**config.mk**
```make
export PLATFORM = asap7
export DESIGN_NAME = inj_burst_scheduler
export DESIGN_NICKNAME = d
export VERILOG_FILES = /design/src/rtl/noc_inj_pkg.sv /design/src/rtl/inj_out_fifo.sv /design/src/rtl/inj_burst_scheduler.sv
export SDC_FILE = /design/constraint.sdc
export NUM_CORES = 1
export LEC_CHECK = 0
export BUFFER_PORTS_ARGS = -buffer_cell BUFx4_ASAP7_75t_R
export CAP_MARGIN = 40
export CORE_ASPECT_RATIO = 1.2
export CORE_MARGIN = 3
export CORE_UTILIZATION = 45
export CORNER = WC
export DETAILED_ROUTE_END_ITERATION = 12
export PLACE_DENSITY = 0.67
export SKIP_LAST_GASP = 1
export SLEW_MARGIN = 15
export SYNTH_ARGS = -nofsm -noshare
export SYNTH_HDL_FRONTEND = slang
export SYNTH_HIERARCHICAL = 1
export SYNTH_MINIMUM_KEEP_SIZE = 0
export SYNTH_SLANG_ARGS = --single-unit
```
**constraint.sdc**
```tcl
# times in ps, capacitances in fF
create_clock -name clk -period 700 [get_ports clk]
set_input_delay 140 -clock clk [delete_from_list [all_inputs] [get_ports clk]]
set_output_delay 140 -clock clk [all_outputs]
set_load 5 [all_outputs]
```
**src/rtl/noc_inj_pkg.sv**
```systemverilog
// noc_inj_pkg: shared flit width, scheduler state encoding and index helper
package noc_inj_pkg;

    localparam int FLIT_W = 20;

    typedef enum logic [2:0] {IDLE, SELECT, ARM, STREAM, WAIT, DRAIN, DONE} sched_state_t;

    function automatic int wrap_inc(input int v, input int n);
        return (v + 1 == n) ? 0 : v + 1;
    endfunction

endpackage

```
**src/rtl/inj_out_fifo.sv**
```systemverilog
// inj_out_fifo: small synchronous FIFO with occupancy count; pop is ignored when empty
module inj_out_fifo
    import noc_inj_pkg::*;
#(
    parameter int WIDTH = FLIT_W,
    parameter int DEPTH = 2
) (
    input  logic                     clk,
    input  logic                     rst,
    input  logic                     push,
    input  logic [WIDTH-1:0]         push_data,
    input  logic                     pop,
    output logic [WIDTH-1:0]         pop_data,
    output logic                     valid,
    output logic [$clog2(DEPTH):0]   count
);

    localparam int AW = $clog2(DEPTH);
    localparam int CW = AW + 1;

    logic [WIDTH-1:0] mem [DEPTH];
    logic [AW-1:0]    rd_ptr, wr_ptr;
    logic             full, do_push, do_pop;

    assign valid    = count != '0;
    assign full     = count == CW'(DEPTH);
    assign do_pop   = pop && valid;
    assign do_push  = push && (!full || do_pop);
    assign pop_data = mem[rd_ptr];

    always_ff @(posedge clk or negedge rst)
        if (!rst) begin
            for (int i = 0; i < DEPTH; i++) mem[i] <= '0;
            rd_ptr <= '0;
            wr_ptr <= '0;
            count  <= '0;
        end else begin
            if (do_push) begin
                mem[wr_ptr] <= push_data;
                wr_ptr      <= wr_ptr + AW'(1);
            end
            if (do_pop) rd_ptr <= rd_ptr + AW'(1);
            count <= count + CW'(do_push) - CW'(do_pop);
        end

endmodule

```
**src/rtl/inj_burst_scheduler.sv**
```systemverilog
// inj_burst_scheduler: round-robin burst sequencing of NUM_SRC ROM injectors
// onto one output stream through a credit-checked output FIFO.
module inj_burst_scheduler
    import noc_inj_pkg::*;
#(
    parameter int NUM_SRC        = 4,
    parameter int WIDTH          = FLIT_W,
    parameter int SRC_DEPTH      = 30,
    parameter int BURST_LEN      = 8,
    parameter int OUT_FIFO_DEPTH = 2
) (
    input  logic                       clk,
    input  logic                       rst,
    input  logic                       start,
    output logic [NUM_SRC-1:0]         src_enable,
    input  logic [NUM_SRC*WIDTH-1:0]   src_data,
    input  logic [NUM_SRC-1:0]         src_valid,
    output logic [WIDTH-1:0]           out_data,
    output logic                       out_valid,
    input  logic                       out_ready,
    output logic [$clog2(NUM_SRC)-1:0] cur_src,
    output logic                       busy,
    output logic                       all_done,
    output logic                       proto_err
);

    localparam int SW = $clog2(NUM_SRC);
    localparam int CW = $clog2(SRC_DEPTH + 1);
    localparam int BW = $clog2(BURST_LEN + 1);
    localparam int FW = $clog2(OUT_FIFO_DEPTH) + 1;

    sched_state_t     state;
    logic [SW-1:0]    ptr, sel_idx;
    logic             sel_found;
    logic [BW-1:0]    issued;
    logic [CW-1:0]    issued_total [NUM_SRC];
    logic [CW-1:0]    accepted     [NUM_SRC];
    logic [NUM_SRC-1:0] armed, exhausted, grant_oh;
    logic             inflight, issue, push, spurious, burst_end;
    logic [FW-1:0]    fifo_count;

    for (genvar i = 0; i < NUM_SRC; i++) begin : g_exh
        assign exhausted[i] = int'(accepted[i]) == SRC_DEPTH;
    end

    // Credit counts the word already in flight so a landing push can never overflow.
    assign grant_oh   = NUM_SRC'(1) << cur_src;
    assign issue      = state == STREAM
                        && int'(fifo_count) + int'(inflight) < OUT_FIFO_DEPTH
                        && int'(issued) < BURST_LEN
                        && int'(issued_total[cur_src]) < SRC_DEPTH;
    assign burst_end  = int'(issued) + int'(issue) == BURST_LEN
                        || int'(issued_total[cur_src]) + int'(issue) == SRC_DEPTH;
    assign src_enable = (state == ARM || issue) ? grant_oh : '0;
    assign push       = src_valid[cur_src] && inflight;
    assign spurious   = |(src_valid & ~grant_oh) || (src_valid[cur_src] && !inflight);
    assign busy       = !(state inside {IDLE, DONE});

    // Iterate backwards so the last hit is the first candidate at or after ptr.
    always_comb begin
        sel_found = 1'b0;
        sel_idx   = ptr;
        for (int k = NUM_SRC - 1; k >= 0; k--)
            if (!exhausted[(int'(ptr) + k) % NUM_SRC]) begin
                sel_found = 1'b1;
                sel_idx   = SW'((int'(ptr) + k) % NUM_SRC);
            end
    end

    always_ff @(posedge clk or negedge rst)
        if (!rst) begin
            state     <= IDLE;
            ptr       <= '0;
            cur_src   <= '0;
            issued    <= '0;
            armed     <= '0;
            inflight  <= 1'b0;
            proto_err <= 1'b0;
            all_done  <= 1'b0;
            for (int i = 0; i < NUM_SRC; i++) begin
                issued_total[i] <= '0;
                accepted[i]     <= '0;
            end
        end else begin
            if (spurious) proto_err <= 1'b1;
            if (push) accepted[cur_src] <= accepted[cur_src] + CW'(1);
            if (issue) begin
                inflight              <= 1'b1;
                issued                <= issued + BW'(1);
                issued_total[cur_src] <= issued_total[cur_src] + CW'(1);
            end else if (push) begin
                inflight <= 1'b0;
            end
            case (state)
                IDLE:   if (start) state <= SELECT;
                SELECT: if (!sel_found) state <= DRAIN;
                        else begin
                            cur_src <= sel_idx;
                            issued  <= '0;
                            state   <= armed[sel_idx] ? STREAM : ARM;
                        end
                ARM: begin
                    armed[cur_src] <= 1'b1;
                    state          <= STREAM;
                end
                STREAM: if (burst_end) state <= WAIT;
                WAIT:   if (!inflight) begin
                            ptr   <= SW'(wrap_inc(int'(cur_src), NUM_SRC));
                            state <= SELECT;
                        end
                DRAIN:  if (!out_valid) begin
                            all_done <= 1'b1;
                            state    <= DONE;
                        end
                default: ;
            endcase
        end

    inj_out_fifo #(.WIDTH(WIDTH), .DEPTH(OUT_FIFO_DEPTH)) u_fifo (
        .clk       (clk),
        .rst       (rst),
        .push      (push),
        .push_data (src_data[int'(cur_src)*WIDTH +: WIDTH]),
        .pop       (out_ready),
        .pop_data  (out_data),
        .valid     (out_valid),
        .count     (fifo_count)
    );

endmodule

```
Word-level counts from Yosys, hierarchy flattened
Index checks and enable logic that the tools add are counted.
Widths: inputs -> output; s select.
- word-level logic and storage cells: 169
- bits of input ports: 88
- bits in registers: 102
- memory bits (writable): 0
- memory bits (read-only): 0
- latch bits: 0
- memories: 0
- reduce and logical (&&, ||, !) cells: 30
- equality and inequality tests: 18
- divide/modulo/power cells: 0
- magnitude comparators: 15
- multipliers: 1
- $add $sub $neg: 14
- muxes and demuxes: 57
- bitwise operators: 11
- shift operators: 2
- operators by type and width (kind ; count):
    $mux 20 ; 4
    $shiftx 80x8->20 ; 1
    $bwmux 20 ; 2
    $bwmux 40 ; 1
    $mux 5 ; 7
    $bmux 5 s2 ; 2
    $demux 20 s1 ; 1
    $eq 5x2->1 const B ; 4
    $pmux 3 s6 ; 1
    $mux 1 ; 17
    $mux 4 ; 4
    $mux 3 ; 5
    $bmux 1 s2 ; 6
    $eq 3x3->1 const B ; 4
    $lt 3x4->1 const B ; 3
    $add 5x1->5 const B ; 2
    $demux 5 s2 ; 1
    $logic_and 1x1->1 ; 10
    $mux 2 ; 5
    $lt 2x3->1 const B ; 3
    $ne 2x2->1 const B ; 4
    $add 5x1->6 ; 1
    $eq 3x2->1 const B ; 2
    $eq 6x5->1 const B ; 1
    39 further kinds ; 57

Logic depth before layout (Yosys ltp)
Gate-level depths: netlist (run 1).
- word-level depth: 15
- depth in mapped cells: 14
- depth with buffers taken out: 8

By module
Netlist (run 1), hierarchy kept.
- by module, submodules not included (module ; times used ; area each (sq um) ; cells an instance):
    inj_burst_scheduler ; 1 ; 65.318 ; 518
    inj_out_fifo ; 1 ; 32.601 ; 220

Worst setup path after synthesis (run 1)
No wires, ideal clock.
- path type: register to register
- start: reg cur_src[1]
- end: reg u_fifo/mem[26] in the netlist's numbering
- buffers on the path: 6
- period minus slack after synthesis: 600.5 ps
- cell stages (with the launch flop): 14
- required time: 665.9 ps
- setup slack: 99.5 ps
- arrival: 566.4 ps
- library setup time: 34.1 ps
- cell sequence: DFFASRHQNx1 > BUFx12f > BUFx4f > BUFx6f > NAND2x1 > OA211x2 > NOR2x1 > AND2x2 > BUFx6f > BUFx4f > NAND2x2 > AO31x2 > BUFx2 > OA21x2
- longest elaborated chain between the ends: 4
- elaborated cells on any way between the ends: 7
- classes of those cells: mul (1); shift (1); mux (3); reduce/logical (2)
- ends and longest elaborated chain (item ; RTL line ; source):
    start: declaration ; inj_burst_scheduler.sv:21 ; output logic [$clog2(NUM_SRC)-1:0] cur_src,
    start signal: assignment ; inj_burst_scheduler.sv:98 ; cur_src <= sel_idx;
    $bmux 1 s2 ; inj_burst_scheduler.sv:55 ; assign push = src_valid[cur_src] && inflight;
    $mux 1 (not written as such) ; inj_burst_scheduler.sv:55 ;
    $logic_and 1x1->1 ; inj_burst_scheduler.sv:55 ;
    via push ; inj_burst_scheduler.sv:39 ; logic inflight, issue, push, spurious, burst_end;
    $logic_and 1x1->1 ; inj_out_fifo.sv:28 ; assign do_push = push && (!full || do_pop);
    end signal: indexed assignment ; inj_out_fifo.sv:39 ; mem[wr_ptr] <= push_data;
    end: declaration ; inj_out_fifo.sv:21 ; logic [WIDTH-1:0] mem [DEPTH];
The timed path passes the listed nets, and every way through them passes these cells. The select of a mux whose other input is x is not followed.
A chain may end at the register's enable or synchronous reset.

Worst setup path in the final report (run 1)
- start: reg cur_src[1]
- end: out src_enable[2]
- longest elaborated chain between the ends: 8
- elaborated cells on any way between the ends: 10
- classes of those cells: order compare (2); shift (1); mux (4); bitwise (1); reduce/logical (2)
- ends and longest elaborated chain (item ; RTL line ; source):
    $not 2->3 (not written as such) ; inj_burst_scheduler.sv:51 ; && int'(issued_total[cur_src]) < SRC_DEPTH;
    $ge 3x3->1 (not written as such) or $bmux 5 s2 (tied branches) ; inj_burst_scheduler.sv:51 ;
    $mux 5 (not written as such) (2 in series) ; inj_burst_scheduler.sv:51 ;
    $lt 5x5->1 ; inj_burst_scheduler.sv:51 ;
    $logic_and 1x1->1 ; inj_burst_scheduler.sv:51 ;
    $logic_or 1x1->1 ; inj_burst_scheduler.sv:54 ; assign src_enable = (state == ARM || issue) ? grant_oh : '0;
    $mux 4 * ; inj_burst_scheduler.sv:54 ;
    end: declaration ; inj_burst_scheduler.sv:15 ; output logic [NUM_SRC-1:0] src_enable,
Every way passes the cells marked *; elsewhere a longest branch is shown, timed or not.

==> key figures, run 1 <==
Die
  • I/O pin cnt: 118
  • Core ar.: 209.7 sq um
  • Die area: 431.3 sq um
  • Initial Util: 0.4669
  • Row count: 58
  • Die height: 22.16 um
  • Die W: 19.47 um

Critical path
  • Crit path to: src_enable[2]
  • CP Max Fanout: 7
  • Crit-path cells: BUFx10, BUFx6f, OA211x2, OA222x2, AO21x1, NAND2x2, AND3x1, BUFx6f
  • Worst R2R Start: cur_src[1]$_DFFE_PN0P_
  • Internal reg-to-reg setup slack: 49 ps
  • CP max stage delay: 108 ps
  • WS Path Type: register to primary output
  • Critical Path End Type: primary output
  • Worst r2r dst: u_fifo/mem[30]$_DFFE_PN0P_
  • R2R cell count: 11
  • Top cell by count, worst path: BUFx6f
  • Worst setup path start: cur_src[1]$_DFFE_PN0P_
  • Slowest CP cell: DFFASRHQNx1
  • Critical path arrival: 550 ps
  • Critical path launch point type: register
  • CP top delay family: compound AO/OA/AOI/OAI gates
  • Req. time, crit path: 560 ps
  • Cell depth of the worst setup path: 8
  • WP buf/inv: 3

Place
  • Port bufs: 117
  • Dpl cell area: 114.4 sq um
  • Dpl cells: 1035
  • DPL Wire Length: 1.881 mm
  • GPL Wtd Cong: 0.5617

Yosys
  • Largest family of logic cells by synthesized area: compound AO/OA/AOI/OAI gates
  • #FFs+latches synth: 102
  • XOR/XNOR Fraction of Synth Area: 0.01638
  • Post-synthesis cell count: 738
  • Simple-gate portion of the synthesized area: 0.2411
  • Post-synthesis compound-gate area fraction: 0.2734
  • Syn Area/Cell: 0.1327 sq um
  • Synth Cell Area: 97.92 sq um
  • Netlist cell types: 42
  • Seq/Total Area, Yosys: 0.3949
  • Area share of fa/ha/maj cells after synthesis: 0
  • Synth Flop Type: DFFASRHQNx1
  • Ys Warns: 33
  • Async SR Flop Fraction: 1.000

Min path
  • Worst hold path class: primary input to async pin

Power
  • P_leak: 1178 nW
  • P_int: 0.0005667 W
  • Net Sw Frac: 0.4177
  • Logic pwr share: 0.634
  • Overall Power: 0.0009752 W
  • P_sw: 0.0004073 W
  • Flop pwr share: 0.288
  • Clk pwr share: 0.077
  • Pwr/cell area: 8285 mW/mm^2
  • VDD IR max: 0.002334 V

Cells and area
  • Final Non-Filler Cells: 1063
  • Design area: 117.7 sq um
  • Layout cell share with drive strength beyond 1: 0.4224
  • # nets final: 1030
  • Antenna Cells: 0
  • Area growth, synth to finish: 20.21%

Timing
  • Final setup TNS: 0 ps
  • Final setup fails: 0
  • Clk_skew: 7.263 ps
  • Post-layout min period: 690.3 ps
  • Maximum clock rate: 1449 MHz
  • Worst slew pin tran: 249.8 ps
  • Hold Vio Cnt, Final: 0
  • Unrepaired setup endpoints after global routing: true
  • Slew Viols, Final: 0
  • Period utilization: 0.9862
  • Worst slew margin: 0.2194

Clock tree
  • CTS H-tree lvls: 3
  • CTS tree: built
  • Clock root cell: BUFx4
  • Total clock sinks: 102
  • Clock transition at path regs: 47 ps
  • CTS max path bufs: 2
  • Post-CTS Hold Fix Bufs: 0
  • Clock Latency Late Sink: 99 ps
  • CTS Buf Count: 9

Drt
  • DRC: 0
  • DR pass1 iterations: 5
  • Via density: 6.906
  • Vias: 7341
  • DR iter-0 viols: 86
  • Detail Route Antenna Nets: 0
  • Routed wire length: 2.450 mm
  • Wire per inst: 2.305 um

Flow run
  • Max-cap violation count: 0

Global routing
  • Total GRT Usage: 0.06742
  • Global-route wire length before repair: 3.704 mm
  • Largest net degree at the start of global routing: 61
  • Vias in the first global route: 6608
  • Total gr overflow: 0

Outcome
  • Run status: completed
final cells by class:
| class | instances | area [sq um] |
|---|---|---|
| Clock inverter | 5 | 0.6998 |
| Fill cell | 1172 | 92.01 |
| Timing Repair Buffer | 141 | 14.55 |
| Tie cell | 102 | 4.461 |
| Sequential cell | 102 | 38.67 |
| Tap cell | 116 | 3.383 |
| Clock buffer | 11 | 1.196 |
| Multi-Input combinational cell | 526 | 52.04 |
| Inverter | 60 | 2.712 |
stage by stage:
stage | hold WS [ps] | utilization | setup WS, ps
global route | 66.10 | 0.5612 | -10.25
global placement | 82.76 | 0.5453 | 69.96
floorplan | 75.92 | - | 99.55
CTS | 74.14 | 0.5599 | -2.000
finish | 68.68 | 0.5612 | 9.692
detailed placement | 83.52 | 0.5453 | 65.99
state kept, by name (all words and copies together), names as in the netlist:
| name | flops |
|---|---|
| u_fifo/wr_ptr | 1 |
| u_fifo/rd_ptr | 1 |
| u_fifo/count | 2 |
| u_fifo/mem | 40 |
| issued | 4 |
| cur_src | 2 |
| inflight | 1 |
| proto_err | 1 |
| state | 3 |
| armed | 4 |
| all_done | 1 |
| ptr | 2 |
| accepted | 20 |
| issued_total | 20 |
cell usage after synthesis (8+ instances only):
library cell	n	area, sq um
AND2x2	50	4.374
AND3x1	27	2.362
AO21x1	84	7.348
BUFx2	30	2.187
BUFx3	8	0.6998
DFFASRHQNx1	102	38.67
INVx1	57	2.493
NAND2x1	107	9.360
NOR2x1	15	1.312
OA211x2	22	2.566
OA21x2	104	10.61
OAI21x1	12	1.400
OAI22x1	8	1.166
OR2x2	36	3.149
OR4x1	9	0.9185
per-layer routing:
layer / routed length, um / vias to the layer above / track usage
M1: - / 2792 / -
M2: 906 / 4053 / 0.1421
M3: 1133 / 375 / 0.1323
M4: 197 / 121 / 0.01833
M5: 212 / 0 / 0.03735
M6: 0 / 0 / 0
M7: 0 / - / 0
cells in the final DEF (no fill, tap or decap), drive strengths merged, types with 3 or more instances in the layout:
cell type,count
AND2,51
AND3,27
AND4,4
AND5,4
AO21,86
AOI21,5
AOI211,3
BUF,152
DFFASRHQN,102
INV,64
NAND2,109
NOR2,15
OA21,104
OA211,22
OA22,4
OAI21,12
OAI22,8
OR2,36
OR3,6
OR4,9
TIEHI,102
XNOR2,6
XOR2,4
worst reg2reg max path, delay by kind of cell (launching register included):
family / cells / stage delay, ps
compound gates: 3 / 158
buf+inv: 4 / 199
simple gates: 4 / 162
flops: 1 / 108
power by group through the flow:
stage	Sequential, W	Clock [W]	Combinational [W]
after CTS	0.000281	0.0000762	0.000620
final	0.000281	0.0000752	0.000619
after global routing	0.000286	0.0000801	0.000650
after global placement	0.000287	0	0.000602
after floorplan	0.000275	0	0.000515
after detailed placement	0.000287	0	0.000604
repair_timing:
item                                    4_1_cts  5_1_grt
cloned                                        1        0
resized for setup                            11        8
endpoints found under the setup margin        4        5
pin swaps                                     6        5
hold endpoints to repair                      0        0
setup buffers                                10        1
worst min-delay path by stage:
stage	cells past startpoint	startpoint	end
after floorplan	1	armed[3]$_DFFE_PN0P_	armed[3]$_DFFE_PN0P_
after global placement	1	u_fifo/mem[12]$_DFFE_PN0P_	u_fifo/mem[12]$_DFFE_PN0P_
after detailed placement	1	armed[2]$_DFFE_PN0P_	armed[2]$_DFFE_PN0P_
after CTS	1	rst	u_fifo/mem[14]$_DFFE_PN0P_
after global routing	1	rst	u_fifo/mem[13]$_DFFE_PN0P_
final	1	rst	u_fifo/mem[13]$_DFFE_PN0P_
cell families after synthesis:
kind of cell | count (synthesis)
simple gates | 263
compound gates | 253
buf+inv | 108
other cells | 2
xor+xnor | 10
flops | 102
(Power assumes the default switching activity.)
==> run 2: changes to the inputs <==
- ABC_AREA: default -> 1
==> key figures, run 2 <==
Power
  • Pwr/cell area: 7066 mW/mm^2 (was 8285 mW/mm^2)
  • P_leak: 1143 nW (was 1178 nW)
  • VDD IR max: 0.001726 V (was 0.002334 V)
  • Overall Power: 0.0008282 W (was 0.0009752 W)

Yosys
  • Netlist cell types: 34 (was 42)
  • Synth Cell Area: 95.22 sq um (was 97.92 sq um)
  • Synth top area cells: DFFASRHQNx1, AO21x1, NOR2x1, INVx1, NAND2x1 (was DFFASRHQNx1, OA21x2, NAND2x1, AO21x1, AND2x2)
  • Synth cell count leaders: INVx1, DFFASRHQNx1, AO21x1, NOR2x1, NAND2x1 (was NAND2x1, OA21x2, DFFASRHQNx1, AO21x1, INVx1)
  • Most frequent cell after synthesis: INVx1 (was NAND2x1)
  • Post-synthesis cell count: 720 (was 738)
  • #FFs+latches synth: 102 (unchanged)
  • Seq/Total Area, Yosys: 0.4061 (was 0.3949)
  • Synth Flop Type: DFFASRHQNx1 (unchanged)
  • Ys Warns: 33 (unchanged)
  • Top cell type's share of synthesized area: 0.4061 (was 0.3949)
  • Largest area contributor in the netlist: DFFASRHQNx1 (unchanged)
  • Syn Area/Cell: 0.1323 sq um (was 0.1327 sq um)
  • Async SR Flop Fraction: 1.000 (unchanged)

Cells and area
  • Layout cell share with drive strength beyond 1: 0.2453 (was 0.4224)
  • Most frequent cells in the layout: BUFx4, INVx1, DFFASRHQNx1, TIEHIx1, AO21x1 (was BUFx4, NAND2x1, OA21x2)
  • Max reg flops: 40 (unchanged)
  • Design area: 117.2 sq um (was 117.7 sq um)
  • Top reg by flops: u_fifo/mem (unchanged)
  • Top flop regs: u_fifo/mem: 40 flops, accepted: 20 flops, issued_total: 20 flops (unchanged)
  • Antenna Cells: 0 (unchanged)
  • # nets final: 1041 (was 1030)
  • Most common cell after layout, fill and taps aside: BUFx4 (unchanged)
  • Area growth, synth to finish: 23.09% (was 20.21%)

Die
  • I/O pin cnt: 118 (unchanged)
  • Die height: 21.94 um (was 22.16 um)
  • Row count: 58 (unchanged)
  • Initial Util: 0.4596 (was 0.4669)
  • Die area: 422.9 sq um (was 431.3 sq um)
  • Core ar.: 207.2 sq um (was 209.7 sq um)
  • Die W: 19.28 um (was 19.47 um)

Timing
  • Worst slew pin tran: 195.9 ps (was 249.8 ps)
  • Final Hold Slack: 61.52 ps (was 68.68 ps)
  • Worst setup margin: 29.90 ps (was 9.692 ps)
  • Maximum clock rate: 1492 MHz (was 1449 MHz)
  • Hold Vio Cnt, Final: 0 (unchanged)
  • Final setup fails: 0 (unchanged)
  • Worst slew margin: 0.3879 (was 0.2194)
  • Slew Viols, Final: 0 (unchanged)
  • Clk_skew: 10.09 ps (was 7.263 ps)
  • Unrepaired setup endpoints after global routing: true (unchanged)
  • Period utilization: 0.9573 (was 0.9862)
  • Post-layout min period: 670.1 ps (was 690.3 ps)

Outcome
  • Run status: completed (unchanged)

Critical path
  • Critical path arrival: 530 ps (was 550 ps)
  • Critical Path End Type: primary output (unchanged)
  • Internal reg-to-reg setup slack: 56 ps (was 49 ps)
  • WS Path Type: register to primary output (unchanged)
  • Critical path launch point type: register (unchanged)
  • Req. time, crit path: 560 ps (about the same)
  • CP Max Fanout: 7 (unchanged)

Drt
  • DR pass1 iterations: 4 (was 5)
  • Detail Route Antenna Nets: 0 (unchanged)
  • DRC: 0 (unchanged)
  • DR iter-0 viols: 164 (was 86)
  • Wire per inst: 2.160 um (was 2.305 um)
  • Routed wire length: 2.320 mm (was 2.450 mm)
  • Via density: 6.643 (was 6.906)
  • Vias: 7135 (was 7341)

Clock tree
  • CTS Buf Count: 9 (unchanged)
  • CTS H-tree lvls: 3 (unchanged)
  • Total clock sinks: 102 (unchanged)
  • CTS max path bufs: 2 (unchanged)
  • CTS tree: built (unchanged)
  • Post-CTS Hold Fix Bufs: 0 (unchanged)
  • Clock root cell: BUFx4 (unchanged)
  • Clock transition at path regs: 45 ps (was 47 ps)
  • Clock Latency Late Sink: 101 ps (was 99 ps)

Global routing
  • Largest net degree at the start of global routing: 57 (was 61)
  • Vias in the first global route: 6275 (was 6608)
  • Global-route wire length before repair: 3.464 mm (was 3.704 mm)
  • Total GRT Usage: 0.06490 (was 0.06742)
  • Total gr overflow: 0 (unchanged)

Place
  • DPL Wire Length: 1.872 mm (was 1.881 mm)
  • Port bufs: 117 (unchanged)
  • GPL Wtd Cong: 0.5557 (was 0.5617)
  • Dpl cell area: 114.2 sq um (was 114.4 sq um)
  • Worst slack, placed: 36.67 ps (was 65.99 ps)

Min path
  • Worst hold path class: primary input to async pin (unchanged)

Flow run
  • Max-cap violation count: 0 (unchanged)
-- run 2: cell types whose count changed after synthesis, moves of 8 or more --
cell | previous run | this run
AOI21x1 | 5 | 24
OA211x2 | 22 | 1
AOI22x1 | 0 | 8
AO21x1 | 84 | 96
AO22x1 | 0 | 27
AO221x1 | 1 | 27
AND2x2 | 50 | 13
OAI22x1 | 8 | 0
OA21x2 | 104 | 22
NAND2x1 | 107 | 52
NOR2x1 | 15 | 91
OR2x2 | 36 | 2
OAI21x1 | 12 | 33
INVx1 | 57 | 116
-- run 2: stage by stage --
step,instances,util,setup TNS (ps)
after floorplan,820,-,0
after global placement,1045,0.5512,0
after detailed placement,1045,0.5512,0
after CTS,1066,0.5624,0
after global routing,1074,0.5657,-0.7501
final,1074,0.5657,0
-- run 2: critical path: stages (launching register included) --
cell and delay [ps]:
DFFASRHQNx1 93, BUFx6f 42, INVx8 16, NOR2x2 29, AOI22x1 28, NAND2x2 32
NAND2x2 19, OAI21x1 25, BUFx6f 36, NOR2x1 22, AO21x1 37, BUFx4 48
-- run 2: power breakdown --
group	switching [W]	internal (W)	total (W)	leakage (nW)
Sequential	0.0000375	0.000187	0.000225	230
Combinational	0.000299	0.000226	0.000525	882
Clock	0.0000468	0.0000310	0.0000778	31.5
Total	0.000383	0.000444	0.000828	1140
-- run 2: final timing paths --
| check | start | to | depth (start not counted) |
|---|---|---|---|
| max | cur_src[0]$_DFFE_PN0P_ | src_enable[0] | 11 |
| min | rst | u_fifo/mem[36]$_DFFE_PN0P_ | 1 |
| min in group clk | all_done$_DFFE_PN0P_ | all_done$_DFFE_PN0P_ | 1 |
| min reg2reg | all_done$_DFFE_PN0P_ | all_done$_DFFE_PN0P_ | 1 |
| max in group asynchronous | rst | issued_total[12]$_DFFE_PN0P_ | 2 |
| max reg2reg | cur_src[0]$_DFFE_PN0P_ | state[0]$_DFFE_PN0P_ | 15 |
-- run 2: per-layer routing --
metal,GRT usage,vias up,wire length (um)
M1,-,2746,-
M2,0.1450,3899,856
M3,0.1206,388,1036
M4,0.02257,100,266
M5,0.03062,2,160
M6,0,0,0
M7,0,-,0
-- run 2: layout make-up --
class / instances / area (sq um)
Fill cell: 1137 / 89.97
Multi-Input combinational cell: 464 / 48.26
Sequential cell: 102 / 38.67
Timing Repair Buffer: 154 / 15.21
Inverter: 120 / 5.424
Tie cell: 102 / 4.461
Tap cell: 116 / 3.383
Clock buffer: 11 / 1.327
Clock inverter: 5 / 0.4811
-- run 2: repair_timing --
| action | in CTS | in global routing |
|---|---|---|
| setup buffers | 5 | 8 |
| pin swaps | 1 | 7 |
| setup endpoints to repair | 4 | 4 |
| gates resized for setup | 3 | 4 |
-- run 2: logic make-up (layout without fill, tap and decap cells) --
family / after synthesis / in the layout / share of synthesized area
AO/OA/AOI/OAI: 238 / 238 / 0.2736
XOR/XNOR: 13 / 13 / 0.02205
buffers and inverters: 152 / 290 / 0.08682
flip-flops: 102 / 102 / 0.4061
other: 2 / 102 / 0.0009187
AND/OR/NAND/NOR: 213 / 213 / 0.2105
